This run uses the IHP SG13G2 PDK with a modified .lib file. The gates' delay, capacitance and power values were changed, so the results differ from those of the original IHP SG13G2. The other PDK files (.lef, .gds, wire RC) are unchanged.

--- config.mk ---
export PLATFORM = ihp-sg13g2
export DESIGN_NAME = sn74ls194_seq
export DESIGN_NICKNAME = d
export VERILOG_FILES = /design/src/rtl/sn74ls194_seq_pkg.sv /design/src/rtl/sn74ls194_seq_cnt.sv /design/src/rtl/sn74ls194_seq.sv
export SDC_FILE = /design/constraint.sdc
export NUM_CORES = 1
export LEC_CHECK = 0
export BUFFER_PORTS_ARGS = -buffer_cell sg13g2_buf_4
export CAP_MARGIN = 20
export CORE_AREA = 24 24 87 90
export DETAILED_ROUTE_END_ITERATION = 8
export DIE_AREA = 0 0 111 114
export LIB_FILES = /design/modified/sg13g2_stdcell_typ_1p20V_25C.lib
export SLEW_MARGIN = 20
export SYNTH_ARGS = -nofsm -noshare
export SYNTH_HDL_FRONTEND = slang
export SYNTH_SLANG_ARGS = --single-unit
--- constraint.sdc ---
create_clock -name clk -period 1.7 [get_ports clk]
set_input_delay 0.51 -clock clk [delete_from_list [all_inputs] [get_ports clk]]
set_output_delay 0.51 -clock clk [all_outputs]
set_load 0.03 [all_outputs]
--- src/rtl/sn74ls194_seq_pkg.sv ---
// Shared encodings for the 194-type shift-register sequencer: FSM states and register mode pins.
package sn74ls194_seq_pkg;

  typedef enum logic [1:0] {
    StIdle  = 2'd0,
    StLoad  = 2'd1,
    StShift = 2'd2,
    StDone  = 2'd3
  } state_e;

  localparam logic [1:0] MODE_HOLD = 2'b00;
  localparam logic [1:0] MODE_SHR  = 2'b01;
  localparam logic [1:0] MODE_SHL  = 2'b10;
  localparam logic [1:0] MODE_LOAD = 2'b11;

  // dir=0 shifts toward the MSB (serial in on r), dir=1 toward the LSB (serial in on l).
  function automatic logic [1:0] shift_mode(input logic dir);
    return dir ? MODE_SHL : MODE_SHR;
  endfunction

endpackage

--- src/rtl/sn74ls194_seq_cnt.sv ---
// Loadable down-counter for the sequencer: saturating load, decrement, zero and one flags.
module sn74ls194_seq_cnt #(
  parameter int unsigned CNT_W     = 3,
  parameter int unsigned MAX_SHIFT = 4
) (
  input  logic             clk,
  input  logic             clr,
  input  logic             load_i,
  input  logic [CNT_W-1:0] load_val_i,
  input  logic             dec_i,
  output logic             is_zero_o,
  output logic             is_one_o
);

  localparam logic [CNT_W-1:0] MaxVal = CNT_W'(MAX_SHIFT);

  logic [CNT_W-1:0] cnt_q, cnt_d;

  always_comb begin
    cnt_d = cnt_q;
    if (load_i) begin
      // Oversized requests clamp to the largest legal count instead of wrapping.
      cnt_d = (load_val_i > MaxVal) ? MaxVal : load_val_i;
    end else if (dec_i && (cnt_q != '0)) begin
      cnt_d = cnt_q - CNT_W'(1);
    end
  end

  always_ff @(posedge clk) begin
    if (clr) begin
      cnt_q <= '0;
    end else begin
      cnt_q <= cnt_d;
    end
  end

  assign is_zero_o = (cnt_q == '0);
  assign is_one_o  = (cnt_q == CNT_W'(1));

endmodule

--- src/rtl/sn74ls194_seq.sv ---
// Load-then-shift-N sequencer driving 194-type shift-register mode, load and serial pins.
// Define SN74LS194_SEQ_ROTATE_EN to feed the serial input from q_in so the cascade rotates.
module sn74ls194_seq
  import sn74ls194_seq_pkg::*;
#(
  parameter int unsigned WIDTH     = 4,
  parameter int unsigned MAX_SHIFT = 4,
  parameter int unsigned CNT_W     = 3
) (
  input  logic             clk,
  input  logic             clr,
  input  logic             start,
  input  logic             dir,
  input  logic [WIDTH-1:0] data,
  input  logic [CNT_W-1:0] nbits,
  input  logic             ser_in,
  input  logic [WIDTH-1:0] q_in,
  output logic             s1,
  output logic             s0,
  output logic [WIDTH-1:0] d,
  output logic             r,
  output logic             l,
  output logic             busy,
  output logic             done
);

  state_e           state_q, state_d;
  logic             dir_q, dir_d;
  logic [WIDTH-1:0] d_q, d_d;
  logic [1:0]       mode_q, mode_d;
  logic             busy_q, busy_d;
  logic             done_q, done_d;

  logic accept;
  logic cnt_zero, cnt_one;
  logic ser_fwd;

  assign accept = (state_q == StIdle) && start;

  sn74ls194_seq_cnt #(
    .CNT_W     (CNT_W),
    .MAX_SHIFT (MAX_SHIFT)
  ) u_cnt (
    .clk        (clk),
    .clr        (clr),
    .load_i     (accept),
    .load_val_i (nbits),
    .dec_i      (state_q == StShift),
    .is_zero_o  (cnt_zero),
    .is_one_o   (cnt_one)
  );

  always_comb begin
    state_d = state_q;
    dir_d   = dir_q;
    d_d     = d_q;
    unique case (state_q)
      StIdle: begin
        if (start) begin
          state_d = StLoad;
          dir_d   = dir;
          d_d     = data;
        end
      end
      StLoad:  state_d = cnt_zero ? StDone : StShift;
      StShift: if (cnt_one) state_d = StDone;
      StDone:  state_d = StIdle;
    endcase
  end

  // Outputs are registered from the next state so they are a pure function of the state register.
  always_comb begin
    mode_d = MODE_HOLD;
    busy_d = 1'b0;
    done_d = 1'b0;
    unique case (state_d)
      StIdle:  mode_d = MODE_HOLD;
      StLoad: begin
        mode_d = MODE_LOAD;
        busy_d = 1'b1;
      end
      StShift: begin
        mode_d = shift_mode(dir_d);
        busy_d = 1'b1;
      end
      StDone:  done_d = 1'b1;
    endcase
  end

  always_ff @(posedge clk) begin
    if (clr) begin
      state_q <= StIdle;
      dir_q   <= 1'b0;
      d_q     <= '0;
      mode_q  <= MODE_HOLD;
      busy_q  <= 1'b0;
      done_q  <= 1'b0;
    end else begin
      state_q <= state_d;
      dir_q   <= dir_d;
      d_q     <= d_d;
      mode_q  <= mode_d;
      busy_q  <= busy_d;
      done_q  <= done_d;
    end
  end

`ifdef SN74LS194_SEQ_ROTATE_EN
  // Recirculate the bit that falls off the far end of the cascade.
  assign ser_fwd = dir_q ? q_in[0] : q_in[WIDTH-1];
  logic unused_ser_in;
  assign unused_ser_in = ser_in;
`else
  assign ser_fwd = ser_in;
  logic unused_q_in;
  assign unused_q_in = ^q_in;
`endif

  assign r = (state_q == StShift) && !dir_q && ser_fwd;
  assign l = (state_q == StShift) &&  dir_q && ser_fwd;

  assign s1   = mode_q[1];
  assign s0   = mode_q[0];
  assign d    = d_q;
  assign busy = busy_q;
  assign done = done_q;

endmodule

--- ihp-sg13g2_excerpts/config.mk ---
# Some lines of ihp-sg13g2/config.mk
# The design's config.mk overrides what is set with ?=.
export DONT_USE_CELLS += \
sg13g2_lgcp_1 \
sg13g2_sighold \
sg13g2_slgcp_1 \
sg13g2_dfrbp_2
export IO_PLACER_V ?= Metal2
export IO_PLACER_H ?= Metal3
export CORE_MARGIN ?= 17.5
export PLACE_DENSITY ?= 0.65
export MIN_ROUTING_LAYER    ?= Metal2
export MAX_ROUTING_LAYER    ?= Metal5
--- ihp-sg13g2_excerpts/tech.lef ---
# Some lines of ihp-sg13g2/lef/sg13g2_tech.lef
LAYER Metal2
  TYPE ROUTING ;
  DIRECTION VERTICAL ;
  PITCH 0.48 ;
  WIDTH 0.20 ;
END Metal2
LAYER Metal3
  TYPE ROUTING ;
  DIRECTION HORIZONTAL ;
  PITCH 0.42 ;
  WIDTH 0.20 ;
END Metal3
LAYER Metal4
  TYPE ROUTING ;
  DIRECTION VERTICAL ;
  PITCH 0.48 ;
  WIDTH 0.20 ;
END Metal4
LAYER Metal5
  TYPE ROUTING ;
  DIRECTION HORIZONTAL ;
  PITCH 0.42 ;
  WIDTH 0.20 ;
END Metal5
# Some lines of ihp-sg13g2/lef/sg13g2_stdcell.lef
SITE CoreSite
  CLASS CORE ;
  SIZE 0.48 BY 3.78 ;
END CoreSite
--- ihp-sg13g2_excerpts/setRC.tcl ---
# Some lines of ihp-sg13g2/setRC.tcl
# Resistance in kohm and capacitance in pF, per um of wire. Final timing uses extracted values instead.
set_layer_rc -layer Metal2 -resistance 2.53519E-03 -capacitance 1.69121E-04
set_layer_rc -layer Metal3 -resistance 1.54329E-03 -capacitance 1.82832E-04
set_layer_rc -layer Metal4 -resistance 6.31424E-04 -capacitance 1.66454E-04
set_layer_rc -layer Metal5 -resistance 6.84051E-04 -capacitance 8.57431E-05
set_wire_rc -signal -resistance 2.07259E-03 -capacitance 1.73072E-04
set_wire_rc -clock -resistance 2.48603E-03 -capacitance 1.44812E-04
--- ihp-sg13g2_excerpts/modified/cells.lib ---
/* Modified .lib (not the original IHP SG13G2 values) */
/* An excerpt, not the whole library; the values are the modified ones that the flow read. It holds,
   for a selection of cell families, the type with the most instances after synthesis (run 1). It
   also covers part of the worst setup path after layout (run 1). Some of that path's arcs have
   their delay table, with only the index points near the path's slews and loads. The other tables
   are samples, cut to their first index points. Everything else is left out. */
/* /design/modified/sg13g2_stdcell_typ_1p20V_25C.lib (modified) */
library (sg13g2_stdcell_typ_1p20V_25C) {
  delay_model : table_lookup;
  capacitive_load_unit (1,pf);
  leakage_power_unit : "1pW";
  time_unit : "1ns";
  voltage_unit : "1V";
  nom_voltage : 1.2;
  power_lut_template (POWER_7x7ds1) {
    variable_1 : input_transition_time;
    variable_2 : total_output_net_capacitance;
  }
  lu_table_template (TIMING_DELAY_7x7ds1) {
    variable_1 : input_net_transition;
    variable_2 : total_output_net_capacitance;
  }
  power_lut_template (passive_POWER_7x1ds1) {
    variable_1 : input_transition_time;
  }
  cell (sg13g2_a21oi_1) {
    area : 9.072;
    cell_leakage_power : 72.1205;
    pin (Y) {
      direction : "output";
      function : "!((A1*A2)+B1)";
      timing () {
        related_pin : "A1";
        timing_sense : negative_unate;
        timing_type : combinational;
        cell_rise (TIMING_DELAY_7x7ds1) {
          index_1 ("0.0186, 0.0966");
          index_2 ("0.001, 0.0234");
          values ( \
            "0.0483175, 0.184064", \
            "0.0748272, 0.217497" \
          );
        }
      }
      internal_power () {
        related_pin : "B1";
        rise_power (POWER_7x7ds1) {
          index_1 ("0.0186, 0.0966");
          index_2 ("0.001, 0.0234");
          values ( \
            "0.00224888, 0.00269757", \
            "0.00218927, 0.00244801" \
          );
        }
      }
    }
    pin (A1) {
      direction : "input";
      capacitance : 0.00355643;
      rise_capacitance : 0.00352339;
      fall_capacitance : 0.00358947;
    }
    pin (A2) {
      direction : "input";
      capacitance : 0.0035984;
      rise_capacitance : 0.00365307;
      fall_capacitance : 0.00354373;
    }
    pin (B1) {
      direction : "input";
      capacitance : 0.00339638;
      rise_capacitance : 0.00347958;
      fall_capacitance : 0.00331319;
    }
  }
  cell (sg13g2_buf_1) {
    area : 7.2576;
    cell_leakage_power : 109.214;
    pin (X) {
      direction : "output";
      function : "A";
    }
    pin (A) {
      direction : "input";
      capacitance : 0.00264817;
      rise_capacitance : 0.00268249;
      fall_capacitance : 0.00261384;
    }
  }
  cell (sg13g2_buf_4) {
    area : 14.5152;
    pin (X) {
      direction : "output";
      function : "A";
      timing () {
        related_pin : "A";
        timing_sense : positive_unate;
        timing_type : combinational;
        cell_rise (TIMING_DELAY_7x7ds1) {
          index_1 ("0.0186, 0.0966, 0.174, 0.3294");
          index_2 ("0.001, 0.0936, 0.156");
          values ( \
            "0.0935388, 0.193343, 0.251452", \
            "0.148582, 0.249947, 0.307754", \
            "0.187531, 0.292161, 0.349745", \
            "0.245541, 0.357254, 0.41338" \
          );
        }
      }
    }
    pin (A) {
      direction : "input";
      capacitance : 0.00433152;
      rise_capacitance : 0.00451526;
      fall_capacitance : 0.00414778;
    }
  }
  cell (sg13g2_dfrbpq_1) {
    area : 48.9888;
    cell_leakage_power : 234.837;
    pin (Q) {
      direction : "output";
      function : "IQ";
      timing () {
        related_pin : "CLK";
        timing_sense : non_unate;
        timing_type : rising_edge;
        cell_rise (TIMING_DELAY_7x7ds1) {
          index_1 ("0.0186, 0.0966");
          index_2 ("0.001, 0.0234, 0.039");
          values ( \
            "0.203206, 0.288023, 0.344334", \
            "0.252048, 0.337613, 0.394074" \
          );
        }
      }
    }
    pin (CLK) {
      direction : "input";
      capacitance : 0.00271429;
      rise_capacitance : 0.00290996;
      fall_capacitance : 0.002486;
      internal_power () {
        rise_power (passive_POWER_7x1ds1) {
          index_1 ("0.0186, 0.0966");
          values ( \
            "0.0159074, 0.0153511" \
          );
        }
      }
    }
    pin (D) {
      direction : "input";
      capacitance : 0.00139123;
      rise_capacitance : 0.00138134;
      fall_capacitance : 0.00140113;
    }
    pin (RESET_B) {
      direction : "input";
      capacitance : 0.00498493;
      rise_capacitance : 0.00499466;
      fall_capacitance : 0.00497681;
    }
    ff (IQ,IQN) {
      clear : "RESET_B'";
      clocked_on : "CLK";
      next_state : "D";
    }
  }
  cell (sg13g2_inv_1) {
    area : 5.4432;
    cell_leakage_power : 59.223;
    pin (Y) {
      direction : "output";
      function : "!(A)";
      timing () {
        related_pin : "A";
        timing_sense : negative_unate;
        timing_type : combinational;
        cell_rise (TIMING_DELAY_7x7ds1) {
          index_1 ("0.0186, 0.0966, 0.174");
          index_2 ("0.001, 0.0234");
          values ( \
            "0.0337261, 0.139231", \
            "0.0653268, 0.208902", \
            "0.0811133, 0.264089" \
          );
        }
      }
    }
    pin (A) {
      direction : "input";
      capacitance : 0.00295347;
      rise_capacitance : 0.00300678;
      fall_capacitance : 0.00290018;
    }
  }
  cell (sg13g2_mux2_1) {
    area : 18.144;
    cell_leakage_power : 155.194;
    pin (X) {
      direction : "output";
      function : "(!S*A0)+(S*A1)";
      timing () {
        related_pin : "A0";
        timing_sense : positive_unate;
        timing_type : combinational;
        cell_rise (TIMING_DELAY_7x7ds1) {
          index_1 ("0.0186, 0.0966");
          index_2 ("0.001, 0.0234, 0.039");
          values ( \
            "0.107312, 0.203237, 0.263532", \
            "0.155551, 0.251927, 0.312353" \
          );
        }
      }
    }
    pin (A0) {
      direction : "input";
      capacitance : 0.00319763;
      rise_capacitance : 0.00324646;
      fall_capacitance : 0.00314879;
    }
    pin (A1) {
      direction : "input";
      capacitance : 0.0033173;
      rise_capacitance : 0.00336594;
      fall_capacitance : 0.00326867;
    }
    pin (S) {
      direction : "input";
      capacitance : 0.00580786;
      rise_capacitance : 0.00586108;
      fall_capacitance : 0.00575463;
    }
  }
  cell (sg13g2_nand2_1) {
    area : 7.2576;
    cell_leakage_power : 69.0588;
    pin (Y) {
      direction : "output";
      function : "!(A*B)";
      internal_power () {
        related_pin : "B";
        rise_power (POWER_7x7ds1) {
          index_1 ("0.0186, 0.0966, 0.174");
          index_2 ("0.001, 0.0234");
          values ( \
            "0.00189897, 0.0020426", \
            "0.00175046, 0.00191008", \
            "0.00186371, 0.00185004" \
          );
        }
      }
    }
    pin (A) {
      direction : "input";
      capacitance : 0.00360741;
      rise_capacitance : 0.00365955;
      fall_capacitance : 0.00355528;
    }
    pin (B) {
      direction : "input";
      capacitance : 0.00372265;
      rise_capacitance : 0.00387004;
      fall_capacitance : 0.00357525;
    }
  }
  cell (sg13g2_nand2_2) {
    area : 10.8864;
    pin (Y) {
      direction : "output";
      function : "!(A*B)";
      timing () {
        related_pin : "B";
        timing_sense : negative_unate;
        timing_type : combinational;
        cell_fall (TIMING_DELAY_7x7ds1) {
          index_1 ("0.0186, 0.0966, 0.174");
          index_2 ("0.001, 0.0468, 0.078");
          values ( \
            "0.0556761, 0.221087, 0.331464", \
            "0.0952101, 0.282454, 0.394019", \
            "0.117406, 0.334827, 0.451447" \
          );
        }
      }
    }
    pin (A) {
      direction : "input";
      capacitance : 0.00698952;
      rise_capacitance : 0.00710528;
      fall_capacitance : 0.00687379;
    }
    pin (B) {
      direction : "input";
      capacitance : 0.00714141;
      rise_capacitance : 0.00744039;
      fall_capacitance : 0.00684244;
    }
  }
  cell (sg13g2_nor3_1) {
    area : 9.072;
    cell_leakage_power : 74.1656;
    pin (Y) {
      direction : "output";
      function : "!(A+B+C)";
    }
    pin (A) {
      direction : "input";
      capacitance : 0.00394438;
      rise_capacitance : 0.00389087;
      fall_capacitance : 0.00399788;
    }
    pin (B) {
      direction : "input";
      capacitance : 0.00395916;
      rise_capacitance : 0.00394657;
      fall_capacitance : 0.00397176;
    }
    pin (C) {
      direction : "input";
      capacitance : 0.00379738;
      rise_capacitance : 0.0038988;
      fall_capacitance : 0.00369596;
    }
  }
  cell (sg13g2_nor3_2) {
    area : 16.3296;
    pin (Y) {
      direction : "output";
      function : "!(A+B+C)";
      timing () {
        related_pin : "C";
        timing_sense : negative_unate;
        timing_type : combinational;
        cell_rise (TIMING_DELAY_7x7ds1) {
          index_1 ("0.0966, 0.174");
          index_2 ("0.001, 0.0468, 0.078");
          values ( \
            "0.111939, 0.455371, 0.67747", \
            "0.134904, 0.504651, 0.726659" \
          );
        }
      }
    }
    pin (A) {
      direction : "input";
      capacitance : 0.00754519;
      rise_capacitance : 0.00745902;
      fall_capacitance : 0.00763137;
    }
    pin (B) {
      direction : "input";
      capacitance : 0.00753486;
      rise_capacitance : 0.0075327;
      fall_capacitance : 0.00753701;
    }
    pin (C) {
      direction : "input";
      capacitance : 0.00729912;
      rise_capacitance : 0.00752353;
      fall_capacitance : 0.00707471;
    }
  }
  cell (sg13g2_o21ai_1) {
    area : 9.072;
    cell_leakage_power : 65.8528;
    pin (Y) {
      direction : "output";
      function : "!((A1+A2)*B1)";
      timing () {
        related_pin : "A1";
        timing_sense : negative_unate;
        timing_type : combinational;
        cell_rise (TIMING_DELAY_7x7ds1) {
          index_1 ("0.0186, 0.0966, 0.174");
          index_2 ("0.001, 0.0234, 0.039");
          values ( \
            "0.0735256, 0.24599, 0.364082", \
            "0.104883, 0.281635, 0.400039", \
            "0.125272, 0.312142, 0.430979" \
          );
        }
      }
    }
    pin (A1) {
      direction : "input";
      capacitance : 0.00468645;
      rise_capacitance : 0.00481521;
      fall_capacitance : 0.0045577;
    }
    pin (A2) {
      direction : "input";
      capacitance : 0.00464343;
      rise_capacitance : 0.00490328;
      fall_capacitance : 0.00438359;
    }
    pin (B1) {
      direction : "input";
      capacitance : 0.00446139;
      rise_capacitance : 0.00458647;
      fall_capacitance : 0.0043363;
    }
  }
  cell (sg13g2_or2_1) {
    area : 9.072;
    cell_leakage_power : 73.5328;
    pin (X) {
      direction : "output";
      function : "(A+B)";
      timing () {
        related_pin : "A";
        timing_sense : positive_unate;
        timing_type : combinational;
        cell_rise (TIMING_DELAY_7x7ds1) {
          index_1 ("0.0186, 0.0966, 0.174");
          index_2 ("0.001, 0.0234, 0.039");
          values ( \
            "0.0665127, 0.144362, 0.195613", \
            "0.110366, 0.188833, 0.240147", \
            "0.138646, 0.21814, 0.269405" \
          );
        }
      }
    }
    pin (A) {
      direction : "input";
      capacitance : 0.00244406;
      rise_capacitance : 0.00243471;
      fall_capacitance : 0.00245341;
    }
    pin (B) {
      direction : "input";
      capacitance : 0.00227415;
      rise_capacitance : 0.00232547;
      fall_capacitance : 0.00222282;
    }
  }
  cell (sg13g2_tiehi) {
    area : 7.2576;
    cell_leakage_power : 29.6137;
    pin (L_HI) {
      direction : "output";
      function : "1";
    }
  }
  cell (sg13g2_xor2_1) {
    area : 14.5152;
    cell_leakage_power : 171.88;
    pin (X) {
      direction : "output";
      function : "(A^B)";
      timing () {
        related_pin : "A";
        timing_sense : non_unate;
        timing_type : combinational;
        cell_rise (TIMING_DELAY_7x7ds1) {
          index_1 ("0.0186, 0.0966");
          index_2 ("0.001, 0.0234");
          values ( \
            "0.0822167, 0.266934", \
            "0.122275, 0.313274" \
          );
        }
      }
    }
    pin (A) {
      direction : "input";
      capacitance : 0.00528565;
      rise_capacitance : 0.00534856;
      fall_capacitance : 0.00522273;
    }
    pin (B) {
      direction : "input";
      capacitance : 0.00472476;
      rise_capacitance : 0.00479943;
      fall_capacitance : 0.00465009;
    }
  }
}
(results with the modified .lib)
Yosys cells after proc, flatten, opt, wreduce, memory -nomap -nowiden:

Cells that the tools add are included.

* reduce and logical (&&, ||, !) cells: 13
* shift operators: 0
* add/sub/neg operators: 1
* $mul: 0
* equality and inequality tests: 7
* bitwise operators: 0
* div/mod/pow operators: 0
* magnitude comparators: 1
* muxes and demuxes: 13

Operator list (count)
* 3-bit 2-to-1 mux: 3
* 2-bit == test (second input constant): 4
* 2-bit one-hot mux with 4 select lines: 1
* 1-bit logical AND: 6
* 2-bit 2-to-1 mux: 3
* 1-bit 2-to-1 mux: 5
* 2-bit by 1-bit == test with 1-bit output (second input constant): 2
* 2-bit one-hot mux with 2 select lines: 1
* 3-bit by 1-bit == test with 1-bit output (second input constant): 1
* 3-bit > comparator (second input constant): 1
* 3-bit zero test: 1
* 3-bit nonzero test: 1
* 3-bit by 1-bit subtractor with 3-bit output (second input constant): 1
* 2-bit zero test: 1
* 2-bit AND reduction: 1
* 2-bit nonzero test: 1
* 2-bit OR reduction: 1
* 1-bit zero test: 1

* bits in writable memories: 0
* bits of input ports: 16
* register bits: 14
* memories kept: 0
* bits in read-only memories: 0
* bits in latches: 0

Depth between registers and ports, before layout:

Gate-level depths: netlist (run 1).

* word-level depth: 6
* gate-level depth with buffers: 5

Modules after synthesis:

Synthesis (run 1) repeated with hierarchy kept, for this count alone.

* cell total of the unflattened synthesis: 76
* area total of the unflattened synthesis: 1275.4 um^2

By module, submodules not included
* sn74ls194_seq: times used 1, cells an instance 54, area an instance 941.6 um^2
* sn74ls194_seq_cnt: times used 1, cells an instance 22, area an instance 333.8 um^2

Worst setup path before layout (run 1):

OpenSTA, ideal clock, no wires.

* kind: input port to output port
* start point: input ser_in
* end point: output l
* cell stages on the path: 2
* path slack: 15 ps
* arrival time: 1175 ps
* path buffers: 0
* path through: nand2_1 > nor3_1

* longest elaborated chain between the ends: 1

RTL lines
* start: declaration: RTL line sn74ls194_seq.sv:16 `input logic ser_in,`
* 1-bit logical AND: RTL line sn74ls194_seq.sv:120 `assign l = (state_q == StShift) && dir_q && ser_fwd;`
* end: declaration: RTL line sn74ls194_seq.sv:22 `output logic l,`

No other way between the ends.

Worst setup path after layout (run 1):

* start point: input ser_in
* end point: output r

* longest elaborated chain between the ends: 1

RTL lines
* 1-bit logical AND: RTL line sn74ls194_seq.sv:119 `assign r = (state_q == StShift) && !dir_q && ser_fwd;`
* end: declaration: RTL line sn74ls194_seq.sv:21 `output logic r,`

No other way between the ends.

The excerpt's cells in the synthesized netlist (run 1):

Cells by type
* dfrbpq_1: count 14, area 685.8 um^2
* nand2_1: count 14, area 101.6 um^2
* a21oi_1: count 10, area 90.7 um^2
* o21ai_1: count 6, area 54.4 um^2
* nor3_1: count 5, area 45.4 um^2
* inv_1: count 4, area 21.8 um^2
* buf_1: count 2, area 14.5 um^2
* mux2_1: count 1, area 18.1 um^2
* xor2_1: count 1, area 14.5 um^2
* or2_1: count 1, area 9.1 um^2
* tiehi: count 1, area 7.3 um^2
* other types (10): count 20, area 206.8 um^2
* all cells: count 79, area 1270.0 um^2

Slew, load and delay along the final worst setup path (run 1):

Extracted parasitics: loads include the wires, and delays are computed at the effective capacitance, not at the whole load.

* kind: input port to output port
* input arrival: 0.5100 ns

Arc by arc
* buf_4: pins A->X, edge in and out rise->rise, wire delay to the input 0.0001 ns, input transition 0.0002 ns, output load 0.0079 pF, cell delay 0.0880 ns
* nand2_2: pins B->Y, edge in and out rise->fall, wire delay to the input 0.0001 ns, input transition 0.0326 ns, output load 0.0168 pF, cell delay 0.1212 ns
* nor3_2: pins C->Y, edge in and out fall->rise, wire delay to the input 0.0001 ns, input transition 0.1088 ns, output load 0.0064 pF, cell delay 0.1564 ns
* buf_4: pins A->X, edge in and out rise->rise, wire delay to the input 0.0001 ns, input transition 0.1526 ns, output load 0.0363 pF, cell delay 0.2158 ns

* arrival time: 1.0928 ns
* required time: 1.1900 ns
* path slack: 0.0972 ns

(results with the modified .lib)
==> reports/metrics.yaml, run 1 <==
timing:
  worst_hold_slack_ps: 439
  maxSlewViolCount: 0
  finClkSkew_ps: 2.36
  tns_ps: 0
  timing_worst_slew_pin_value_ps: 267
  min_period_ps: 1600
  relative_max_transition_margin_pct: 89.4
  max_frequency_mhz: 624
  number_of_failing_setup_endpoints_in_the_final_timing_report: 0
  fraction_of_the_cycle_the_final_worst_path_needs_pct: 94.3
  timing.final.hold_violations: 0
  max_fanout_violation_count: 0
  setup_repair_after_global_routing_missed_its_margin: "false"
synthesis:
  ys_seq_elements: 14
  post_synth_num_cell_types: 21
  synthesis.yosys.warnings: 1
  mappedNetlistArea_sq_um: 1270
  synth_area_per_cell_sq_um: 16.1
  syn_inst: 79
  seq_area_frac_synth_pct: 54.0
floorplanning:
  fp.dieArea_sq_um: 12700
  tap-cell-count: 0
  die_width_um: 111
  io-pin-count: 26
  floorplan.initialDensity_pct: 33.4
  core.rowCount: 16
  fp.dieH_um: 114
  core_region_area_sq_um: 3800
setup_path:
  critPathMaxStageDelay_ps: 220
  critPathSlowestCell: "sg13g2_buf_4"
  reg2reg_to: "u_cnt.cnt_q[0]$_SDFFE_PP0P_"
  cell_depth_of_the_worst_flop_to_flop_path: 5
  worst_ep_arrival_time_ps: 1090
  timing.critical_path.depth: 4
  worstSetupEndpointType: "output pin"
  crit_buf_inv: 2
  r2r_setup_slack_ps: 270
  critPathLaunchType: "primary input"
  cp_cell_sequence: "buf_4 > nand2_2 > nor3_2 > buf_4"
  critical_path.startpoint: "ser_in"
  worst_path_dominant_cell_family: "buffers and inverters"
  timing.rr.start: "state_q[1]$_SDFF_PP0_"
  critical_path_required_ps: 1190
  path_common_cell: "sg13g2_buf_4"
  worstSetupEndpoint: "r"
  crit_path_max_fanout: 2
  timing_worst_setup_path_type: "primary input to output pin"
final_layout:
  fin_nets: 138
  post-route-cell-area_sq_um: 1750
  areaGrowthSynthToFinish_pct: 37.7
  post_route_cells_drive_above_1_share_pct: 28.3
  num_antenna_cells: 0
  postLayoutCoreUtil_pct: 46.0
placement:
  gp_routability_congestion: 0.504
  hpwl_after_dpl_um: 1980
  detailed_place.area_sq_um: 1700
  buffer_ports.inserted: 21
global_route:
  global_route_track_usage_on_metal3_pct: 4.58
  antenna_found_initial: 0
  grt_start_max_net_pins: 9
  grt-busiest-layer: "Metal2"
  grt.metal2_usage_pct: 7.17
  use_metal4_pct: 0
  grt_first_pass_wirelength_um: 3860
  grt_overflow_total: 0
  first_global_vias: 645
  grt_util_all_layers_pct: 2.85
routing:
  detail_route.wl_per_cell_um: 20.3
  drc_errors: 0
  finalWirelength_um: 2440
  route.antenna.remaining_nets: 0
  drt-vias-per-instance: 5.11
  dr_total_vias: 613
  dr.pass1.iters: 4
  first_iter_violations: 60
clock_tree:
  tritoncts_num_sinks: 14
  tritoncts.num_buffers: 3
  cts.htree.levels: 1
  cts_setup_buffers: 0
  post_cts_hold_buffer_count: 0
  cts.path.max_buffers: 2
  tritoncts: "done"
  root_buffer: "sg13g2_buf_2"
  clk_latency_ps: 240
  clk_pin_slew_ps: 100
power_and_ir_drop:
  leakage_nw: 74.9
  power.density_nw_per_um2: 596
  max-vdd-ir-drop_uv: 1920
  power.total_mw: 1.04
run:
  max_cap_viols: 0
hold_path:
  hold_class: "flop to flop"
outcome:
  outcome: "finished, final reports clean"
[what timing repair did]
item	CTS	global route
setup endpoints to repair	2	2
resized for setup	1	5
pin swaps	0	0
[worst register-to-register path: stages (launching register included)]
cell and delay [ps]:
sg13g2_dfrbpq_2 290, sg13g2_nand2b_2 250, sg13g2_nor2_2 260, sg13g2_buf_1 230, sg13g2_a221oi_1 110, sg13g2_nor2_1 130
[Yosys cell counts, drive strengths merged]
library cell  instances  area share, %
nor2b                 2            1.4
a22oi                 1           0.85
or2                   1           0.71
buf                   2            1.1
a21oi                10            7.1
nor4                  1           0.86
xor2                  1            1.1
nor3                  5            3.6
o21ai                 6            4.3
mux2                  1            1.4
nand2                14            8.0
a21o                  2            2.0
inv                   4            1.7
nand3                 1           0.71
tiehi                 1           0.57
a221oi                1            1.1
dfrbpq               14             54
nor2                  6            3.7
nand2b                6            5.6
[cell usage in the layout, fill, tap and decap left out, types with 3 or more instances in the layout]
cell / n
sg13g2_buf_4: 21
sg13g2_dfrbpq_1: 12
sg13g2_o21ai_1: 6
sg13g2_a21oi_1: 10
sg13g2_buf_2: 3
sg13g2_buf_1: 6
sg13g2_nor3_1: 3
sg13g2_tiehi: 14
sg13g2_inv_1: 3
sg13g2_nand2b_2: 3
sg13g2_nand2b_1: 3
sg13g2_nand2_1: 13
sg13g2_nor2_1: 5
[cell type report]
class | count | area [sq um]
Multi-Input combinational cell | 58 | 559
Clock buffer | 3 | 27.2
Inverter | 4 | 23.6
Tie cell | 14 | 102
Timing Repair Buffer | 27 | 348
Sequential cell | 14 | 689
Fill cell | 239 | 2050
[where the power goes]
part / internal (mW) / total, mW / switching [mW]
sequential: 0.699 / 0.722 / 0.0230
clock: 0.0640 / 0.130 / 0.0655
combinational: 0.103 / 0.191 / 0.0877
[routing by layer]
| metal | vias to the layer above | routed length (um) |
|---|---|---|
| Metal1 | 345 | - |
| Metal2 | 264 | 1280 |
| Metal3 | 4 | 1140 |
| Metal4 | 0 | 23 |
| Metal5 | - | 0 |
[state kept, by name, indices dropped and copies added, names as in the netlist]
| name | count |
|---|---|
| d | 4 |
| u_cnt.cnt_q | 3 |
| mode_q | 2 |
| state_q | 2 |
| busy | 1 |
| dir_q | 1 |
| done | 1 |
[worst min-delay path by stage]
stage                            startpoint  depth (start not counted)  slack, ps               endpoint
after detailed placement  d[3]$_SDFFE_PP0P_                          2        410      d[3]$_SDFFE_PP0P_
final                     d[3]$_SDFFE_PP0P_                          2        440      d[3]$_SDFFE_PP0P_
after floorplan            dir_q$_SDFF_PP0_                          1        380   mode_q[0]$_SDFF_PP0_
after CTS                  dir_q$_SDFF_PP0_                          1        440   mode_q[0]$_SDFF_PP0_
after global placement    d[0]$_SDFFE_PP0P_                          2        400      d[0]$_SDFFE_PP0P_
after global routing                    clr                          2        450  state_q[1]$_SDFF_PP0_
[logic make-up after synthesis]
| group | after synthesis | synth area share [%] |
|---|---|---|
| AND/OR/NAND/NOR | 36 | 24.6 |
| flip-flops | 14 | 54.0 |
| XOR/XNOR | 1 | 1.14 |
| other | 1 | 0.571 |
| buffers and inverters | 6 | 2.86 |
| multiplexers | 1 | 1.43 |
| AO/OA/AOI/OAI | 20 | 15.4 |
[metrics by stage]
step	instances	setup WS [ps]
detailed placement	117	7.73
global placement	117	49.0
global route	120	12.6
floorplan	92	14.7
finish	120	97.2
CTS	120	-1.83
Power figures use the tool's default switching activity.
==> run 2: changes to the inputs <==
--- a/config.mk
+++ b/config.mk
@@ -7,10 +7,14 @@
 export LEC_CHECK = 0
 export BUFFER_PORTS_ARGS = -buffer_cell sg13g2_buf_4
 export CAP_MARGIN = 20
-export CORE_AREA = 24 24 87 90
+export CELL_PAD_IN_SITES_DETAIL_PLACEMENT = 0
+export CELL_PAD_IN_SITES_GLOBAL_PLACEMENT = 2
+export CORE_MARGIN = 24
+export CORE_UTILIZATION = 31
 export DETAILED_ROUTE_END_ITERATION = 8
-export DIE_AREA = 0 0 111 114
 export LIB_FILES = /design/modified/sg13g2_stdcell_typ_1p20V_25C.lib
+export PLACE_DENSITY_LB_ADDON = 0.1
+export SKIP_LAST_GASP = 1
 export SLEW_MARGIN = 20
 export SYNTH_ARGS = -nofsm -noshare
 export SYNTH_HDL_FRONTEND = slang
(results with the modified .lib)
==> run 2 against run 1 <==
  * Flip-flop and latch count unchanged
  * Final area up 0.31%
  * Maximum frequency up 0.16%
  * Total power up 0.39%
  * Non-clock buffer count up 1
==> reports/metrics.yaml, run 2 (synthesis results as in run 1) <==
floorplanning:
  fp.dieH_um: 112  # was 114 um
  floorplan.initialDensity_pct: 32.9  # was 33.4%
  fp.dieArea_sq_um: 12500  # was 12700 sq um
  tap-cell-count: 0  # unchanged
  core.rowCount: 16  # unchanged
  core_region_area_sq_um: 3860  # was 3800 sq um
  io-pin-count: 26  # unchanged
  die_width_um: 112  # was 111 um
timing:
  finClkSkew_ps: 4.31  # was 2.36 ps
  relative_max_transition_margin_pct: 89.1  # was 89.4%
  max_frequency_mhz: 625  # was 624 MHz
  max_fanout_violation_count: 0  # unchanged
  min_period_ps: 1600  # about the same
  timing_worst_slew_pin_value_ps: 272  # was 267 ps
  timing.final.hold_violations: 0  # unchanged
  tns_ps: 0  # unchanged
  fraction_of_the_cycle_the_final_worst_path_needs_pct: 94.1  # was 94.3%
  setup_repair_after_global_routing_missed_its_margin: "false"  # unchanged
  number_of_failing_setup_endpoints_in_the_final_timing_report: 0  # unchanged
  maxSlewViolCount: 0  # unchanged
  worst_hold_slack_ps: 403  # was 439 ps
clock_tree:
  cts.path.max_buffers: 2  # unchanged
  cts.htree.levels: 1  # unchanged
  tritoncts: "done"  # unchanged
  tritoncts_num_sinks: 14  # unchanged
  clk_pin_slew_ps: 110  # was 100 ps
  root_buffer: "sg13g2_buf_2"  # unchanged
  post_cts_hold_buffer_count: 0  # unchanged
  clk_latency_ps: 240  # about the same
  tritoncts.num_buffers: 3  # unchanged
final_layout:
  postLayoutCoreUtil_pct: 45.4  # was 46.0%
  most_common_cell_after_layout_fill_and_taps_aside: "sg13g2_buf_4"  # unchanged
  multi_input_area_sq_um: 559  # unchanged
  largest_register_ffs: 4  # unchanged
  fin_nets: 139  # was 138
  register_area_sq_um: 689  # unchanged
  post_route_cells_drive_above_1_share_pct: 27.3  # was 28.3%
  num_antenna_cells: 0  # unchanged
  nFillCells: 246  # was 239
  areaGrowthSynthToFinish_pct: 38.1  # was 37.7%
  commonest_cells_after_routing_fill_and_taps_aside: "sg13g2_buf_4 (21), sg13g2_tiehi (14), sg13g2_nand2_1 (13)"  # unchanged
  final-instance-count-excl-fill: 121  # was 120
hold_path:
  hold_class: "flop to flop"  # unchanged
global_route:
  grt_first_pass_wirelength_um: 4170  # was 3860 um
  grt_util_all_layers_pct: 3.09  # was 2.85%
  grt_start_max_net_pins: 9  # unchanged
  first_global_vias: 662  # was 645
  grt_overflow_total: 0  # unchanged
  antenna_found_initial: 0  # unchanged
setup_path:
  worst_ep_arrival_time_ps: 1090  # about the same
  crit_path_max_fanout: 2  # unchanged
  critical_path_required_ps: 1190  # about the same
  worstSetupEndpointType: "output pin"  # unchanged
  critPathLaunchType: "primary input"  # unchanged
  timing_worst_setup_path_type: "primary input to output pin"  # unchanged
outcome:
  outcome: "finished, final reports clean"  # unchanged
power_and_ir_drop:
  max-vdd-ir-drop_uv: 4300  # was 1920 uV
  power.total_mw: 1.05  # was 1.04 mW
  power.density_nw_per_um2: 597  # was 596 nW/um^2
  leakage_nw: 76.6  # was 74.9 nW
routing:
  dr_total_vias: 604  # was 613
  detail_route.wl_per_cell_um: 21.2  # was 20.3 um
  drt-vias-per-instance: 4.99  # was 5.11
  drc_errors: 0  # unchanged
  route.antenna.remaining_nets: 0  # unchanged
  finalWirelength_um: 2570  # was 2440 um
  dr.pass1.iters: 4  # unchanged
  first_iter_violations: 43  # was 60
placement:
  gp_routability_congestion: 0.490  # was 0.504
  buffer_ports.inserted: 21  # unchanged
  placed_cells_incl_taps: 116  # was 117
  hpwl_after_dpl_um: 2040  # was 1980 um
run:
  max_cap_viols: 0  # unchanged
-- run 2: stage by stage --
| stage | instance area (sq um) | setup slack, ps |
|---|---|---|
| 2_1_floorplan | 1360 | 14.7 |
| 3_3_place_gp | 1690 | 41.4 |
| 3_5_place_dp | 1690 | 12.8 |
| 4_1_cts | 1720 | 6.29 |
| 5_1_grt | 1750 | 19.9 |
| 6_report | 1750 | 99.8 |
-- run 2: repair_timing --
item / 4_1_cts / 5_1_grt
gates resized for setup: 1 / 4
setup buffers: 0 / 2
cloned: 0 / 0
endpoints found under the setup margin: 1 / 2
-- run 2: cell type report --
class	count	share of cell area (%)
clock buffers	3	1.55
tie cells	14	5.79
repair buffers	28	20.3
flip-flops and latches	14	39.3
inverters	4	1.24
multi-input cells	58	31.9
-- run 2: final timing paths --
path	from	end	slack [ps]	cells past startpoint
setup / recovery	ser_in	r	100	4
hold / removal	dir_q$_SDFF_PP0_	mode_q[0]$_SDFF_PP0_	400	1
setup reg to reg	state_q[1]$_SDFF_PP0_	u_cnt.cnt_q[2]$_SDFFE_PP0P_	250	5
hold reg to reg	dir_q$_SDFF_PP0_	mode_q[0]$_SDFF_PP0_	400	1
-- run 2: worst max-delay path, cell delays in order --
cell	delay (ps)
sg13g2_buf_4	90
sg13g2_nand2_2	130
sg13g2_nor3_2	150
sg13g2_buf_4	210
-- run 2: layer usage --
metal,track usage (%),up-vias,part of all wire (%),wire length (um)
Metal1,-,348,-,-
Metal2,7.33,254,51,1320
Metal3,5.25,2,48,1230
Metal4,0,0,0.70,18
Metal5,0,-,0,0
-- run 2: power by group --
| group | switching, mW | internal [mW] | total (mW) |
|---|---|---|---|
| combinational | 0.0903 | 0.104 | 0.195 |
| clock | 0.0672 | 0.0640 | 0.131 |
| sequential | 0.0219 | 0.699 | 0.721 |
==> run 3: changes to the inputs <==
--- a/config.mk
+++ b/config.mk
@@ -5,15 +5,15 @@
 export SDC_FILE = /design/constraint.sdc
 export NUM_CORES = 1
 export LEC_CHECK = 0
-export BUFFER_PORTS_ARGS = -buffer_cell sg13g2_buf_4
 export CAP_MARGIN = 20
 export CELL_PAD_IN_SITES_DETAIL_PLACEMENT = 0
 export CELL_PAD_IN_SITES_GLOBAL_PLACEMENT = 2
-export CORE_MARGIN = 24
-export CORE_UTILIZATION = 31
+export CORE_AREA = 24 24 87 90
 export DETAILED_ROUTE_END_ITERATION = 8
+export DIE_AREA = 0 0 111 114
+export DONT_BUFFER_PORTS = 1
 export LIB_FILES = /design/modified/sg13g2_stdcell_typ_1p20V_25C.lib
-export PLACE_DENSITY_LB_ADDON = 0.1
+export PLACE_DENSITY = 0.75
 export SKIP_LAST_GASP = 1
 export SLEW_MARGIN = 20
 export SYNTH_ARGS = -nofsm -noshare
(results with the modified .lib)
==> run 3 against run 2 <==
  * Final cell count fell by 17%
  * Core utilization fell by 7.3 points
  * Clock-buffer cell count unchanged
  * Setup slack improved by 32 ps
  * Clock power is essentially flat
  * Largest cell class unchanged
  * Highest routed layer unchanged
==> reports/metrics.yaml, run 3 (synthesis results as in run 1) <==
outcome:
  outcome: "finished, final reports clean"  # unchanged
final_layout:
  final-instance-count-excl-fill: 100  # was 121
  commonest_cells_after_routing_fill_and_taps_aside: "sg13g2_tiehi (14), sg13g2_nand2_1 (13), sg13g2_dfrbpq_1 (13)"  # was sg13g2_buf_4 (21), sg13g2_tiehi (14), sg13g2_nand2_1 (13)
  nFillCells: 257  # was 246
  post-route-cell-area_sq_um: 1450  # was 1750 sq um
  most_common_cell_after_layout_fill_and_taps_aside: "sg13g2_tiehi"  # was sg13g2_buf_4
  post_route_cells_drive_above_1_share_pct: 13.0  # was 27.3%
  areaGrowthSynthToFinish_pct: 14.3  # was 38.1%
  largest_register_ffs: 4  # unchanged
  register_area_sq_um: 688  # was 689 sq um
  multi_input_area_sq_um: 559  # unchanged
  fin_nets: 118  # was 139
  num_antenna_cells: 0  # unchanged
  postLayoutCoreUtil_pct: 38.2  # was 45.4%
floorplanning:
  core.rowCount: 16  # unchanged
  tap-cell-count: 0  # unchanged
  io-pin-count: 26  # unchanged
  fp.dieH_um: 114  # was 112 um
  fp.dieArea_sq_um: 12700  # was 12500 sq um
  floorplan.initialDensity_pct: 33.4  # was 32.9%
  die_width_um: 111  # was 112 um
  core_region_area_sq_um: 3800  # was 3860 sq um
clock_tree:
  cts.htree.levels: 1  # unchanged
  root_buffer: "sg13g2_buf_2"  # unchanged
  tritoncts.num_buffers: 3  # unchanged
  tritoncts: "done"  # unchanged
  tritoncts_num_sinks: 14  # unchanged
  clk_latency_ps: 240  # about the same
  cts.path.max_buffers: 2  # unchanged
  clk_pin_slew_ps: 100  # was 110 ps
  cts_setup_buffers: 0  # unchanged
routing:
  wl_metal3_um: 1090  # was 1230 um
  route.antenna.remaining_nets: 0  # unchanged
  dr_wl_metal4_um: 5  # was 18 um
  dr.pass1.iters: 2  # was 4
  dr_total_vias: 540  # was 604
  drc_errors: 0  # unchanged
  first_iter_violations: 24  # was 43
  drt-vias-per-instance: 5.40  # was 4.99
  finalWirelength_um: 2280  # was 2570 um
  detail_route.wl_per_cell_um: 22.8  # was 21.2 um
  route.layer.metal2.wl_um: 1180  # was 1320 um
power_and_ir_drop:
  intPower_mw: 0.812  # was 0.867 mW
  power.density_nw_per_um2: 672  # was 597 nW/um^2
  leakage_nw: 77.9  # was 76.6 nW
  max-vdd-ir-drop_uv: 4010  # was 4300 uV
  power.total_mw: 0.975  # was 1.05 mW
  power.share.switching_pct: 16.8  # was 17.1%
  p_clk_share_pct: 13.1  # was 12.5%
  p_switching_mw: 0.163  # was 0.179 mW
  pwr-share-comb_pct: 11.0  # was 18.6%
  share_seq_of_total_power_pct: 75.9  # was 68.9%
setup_path:
  crit_buf_inv: 2  # unchanged
  critical_path_required_ps: 1190  # about the same
  worst_ep_arrival_time_ps: 1060  # was 1090 ps
  crit_path_max_fanout: 4  # was 2
  worst_path_dominant_cell_family: "buffers and inverters"  # unchanged
  critPathSlowestCell: "sg13g2_dfrbpq_2"  # was sg13g2_buf_4
  r2r_setup_slack_ps: 290  # was 250 ps
  timing_worst_setup_path_type: "flop to output pin"  # was primary input to output pin
  cp_cell_sequence: "inv_1 > nor3_2 > buf_2"  # was buf_4 > nand2_2 > nor3_2 > buf_4
  worstSetupEndpointType: "output pin"  # unchanged
  critPathMaxStageDelay_ps: 310  # was 210 ps
  critPathLaunchType: "flop"  # was primary input
timing:
  finClkSkew_ps: 7.44  # was 4.31 ps
  max_fanout_violation_count: 0  # unchanged
  max_frequency_mhz: 638  # was 625 MHz
  timing.final.hold_violations: 0  # unchanged
  timing_worst_slew_pin_value_ps: 276  # was 272 ps
  number_of_failing_setup_endpoints_in_the_final_timing_report: 0  # unchanged
  tns_ps: 0  # unchanged
  min_period_ps: 1570  # was 1600 ps
  relative_max_transition_margin_pct: 89.0  # was 89.1%
  fraction_of_the_cycle_the_final_worst_path_needs_pct: 92.2  # was 94.1%
  maxSlewViolCount: 0  # unchanged
  setup_repair_after_global_routing_missed_its_margin: "false"  # unchanged
global_route:
  antenna_found_initial: 0  # unchanged
  grt_overflow_total: 0  # unchanged
  grt-busiest-layer: "Metal2"  # unchanged
  grt_util_all_layers_pct: 2.67  # was 3.09%
  first_global_vias: 580  # was 662
  grt_first_pass_wirelength_um: 3600  # was 4170 um
  grt_start_max_net_pins: 14  # was 9
  global_route_track_usage_on_metal3_pct: 4.75  # was 5.25%
  use_metal4_pct: 0  # unchanged
  grt.metal2_usage_pct: 6.09  # was 7.33%
placement:
  buffer_ports.inserted: 0  # was 21
  hpwl_after_dpl_um: 1860  # was 2040 um
  gp_routability_congestion: 0.508  # was 0.490
  placed_cells_incl_taps: 97  # was 116
  detailed_place.area_sq_um: 1400  # was 1690 sq um
hold_path:
  hold_class: "primary input to flop"  # was flop to flop
run:
  max_cap_viols: 0  # unchanged
-- run 3: changes by cell type in the layout (fill, tap and decap cells not counted) --
cell	change
sg13g2_dfrbpq_1	+1
sg13g2_dfrbpq_2	-1
sg13g2_buf_2	+2
sg13g2_buf_1	-2
sg13g2_buf_4	-21
-- run 3: final timing paths --
| check | startpoint | to | cells after the start |
|---|---|---|---|
| setup / recovery | dir_q$_SDFF_PP0_ | l | 3 |
| hold / removal | clr | u_cnt.cnt_q[2]$_SDFFE_PP0P_ | 1 |
| setup reg to reg | state_q[1]$_SDFF_PP0_ | busy$_SDFF_PP0_ | 5 |
| hold reg to reg | dir_q$_SDFF_PP0_ | mode_q[0]$_SDFF_PP0_ | 1 |
-- run 3: power by group through the flow --
| stage | Sequential (mW) | Clock, mW | Combinational [mW] |
|---|---|---|---|
| after floorplan | 0.750 | 0 | 0.0859 |
| after global placement | 0.758 | 0 | 0.106 |
| after detailed placement | 0.758 | 0 | 0.105 |
| after CTS | 0.739 | 0.137 | 0.106 |
| after global routing | 0.744 | 0.148 | 0.121 |
| final | 0.740 | 0.128 | 0.107 |
-- run 3: timing repair --
action                     CTS  global route
resized for setup            0             6
hold buffers                 0             0
setup endpoints to repair    0             2
-- run 3: worst reg2reg max path, stage delays in order (launching register included) --
cell             delay (ps)
sg13g2_dfrbpq_1         300
sg13g2_nand2b_2         260
sg13g2_nor2_2           210
sg13g2_buf_1            240
sg13g2_nand2b_2         160
sg13g2_nand2_1           90
-- run 3: layer usage --
metal   vias up  part of all wire (%)
Metal5        -                     0
Metal4        0                  0.22
Metal3        2                    48
Metal2      233                    52
Metal1      305                     -
-- run 3: area by class of cell --
class                           instances  area share, %
Clock buffer                            3           1.88
Inverter                                4           1.50
Timing Repair Buffer                    7           3.75
Multi-Input combinational cell         58           38.5
Sequential cell                        14           47.4
Tie cell                               14           7.00
-- run 3: through the flow --
step / hold WS, ps / setup WS (ps)
detailed placement: 416 / 122
floorplan: 382 / 14.7
global route: 286 / 10.4
finish: 312 / 132
CTS: 300 / 18.2
global placement: 420 / 144
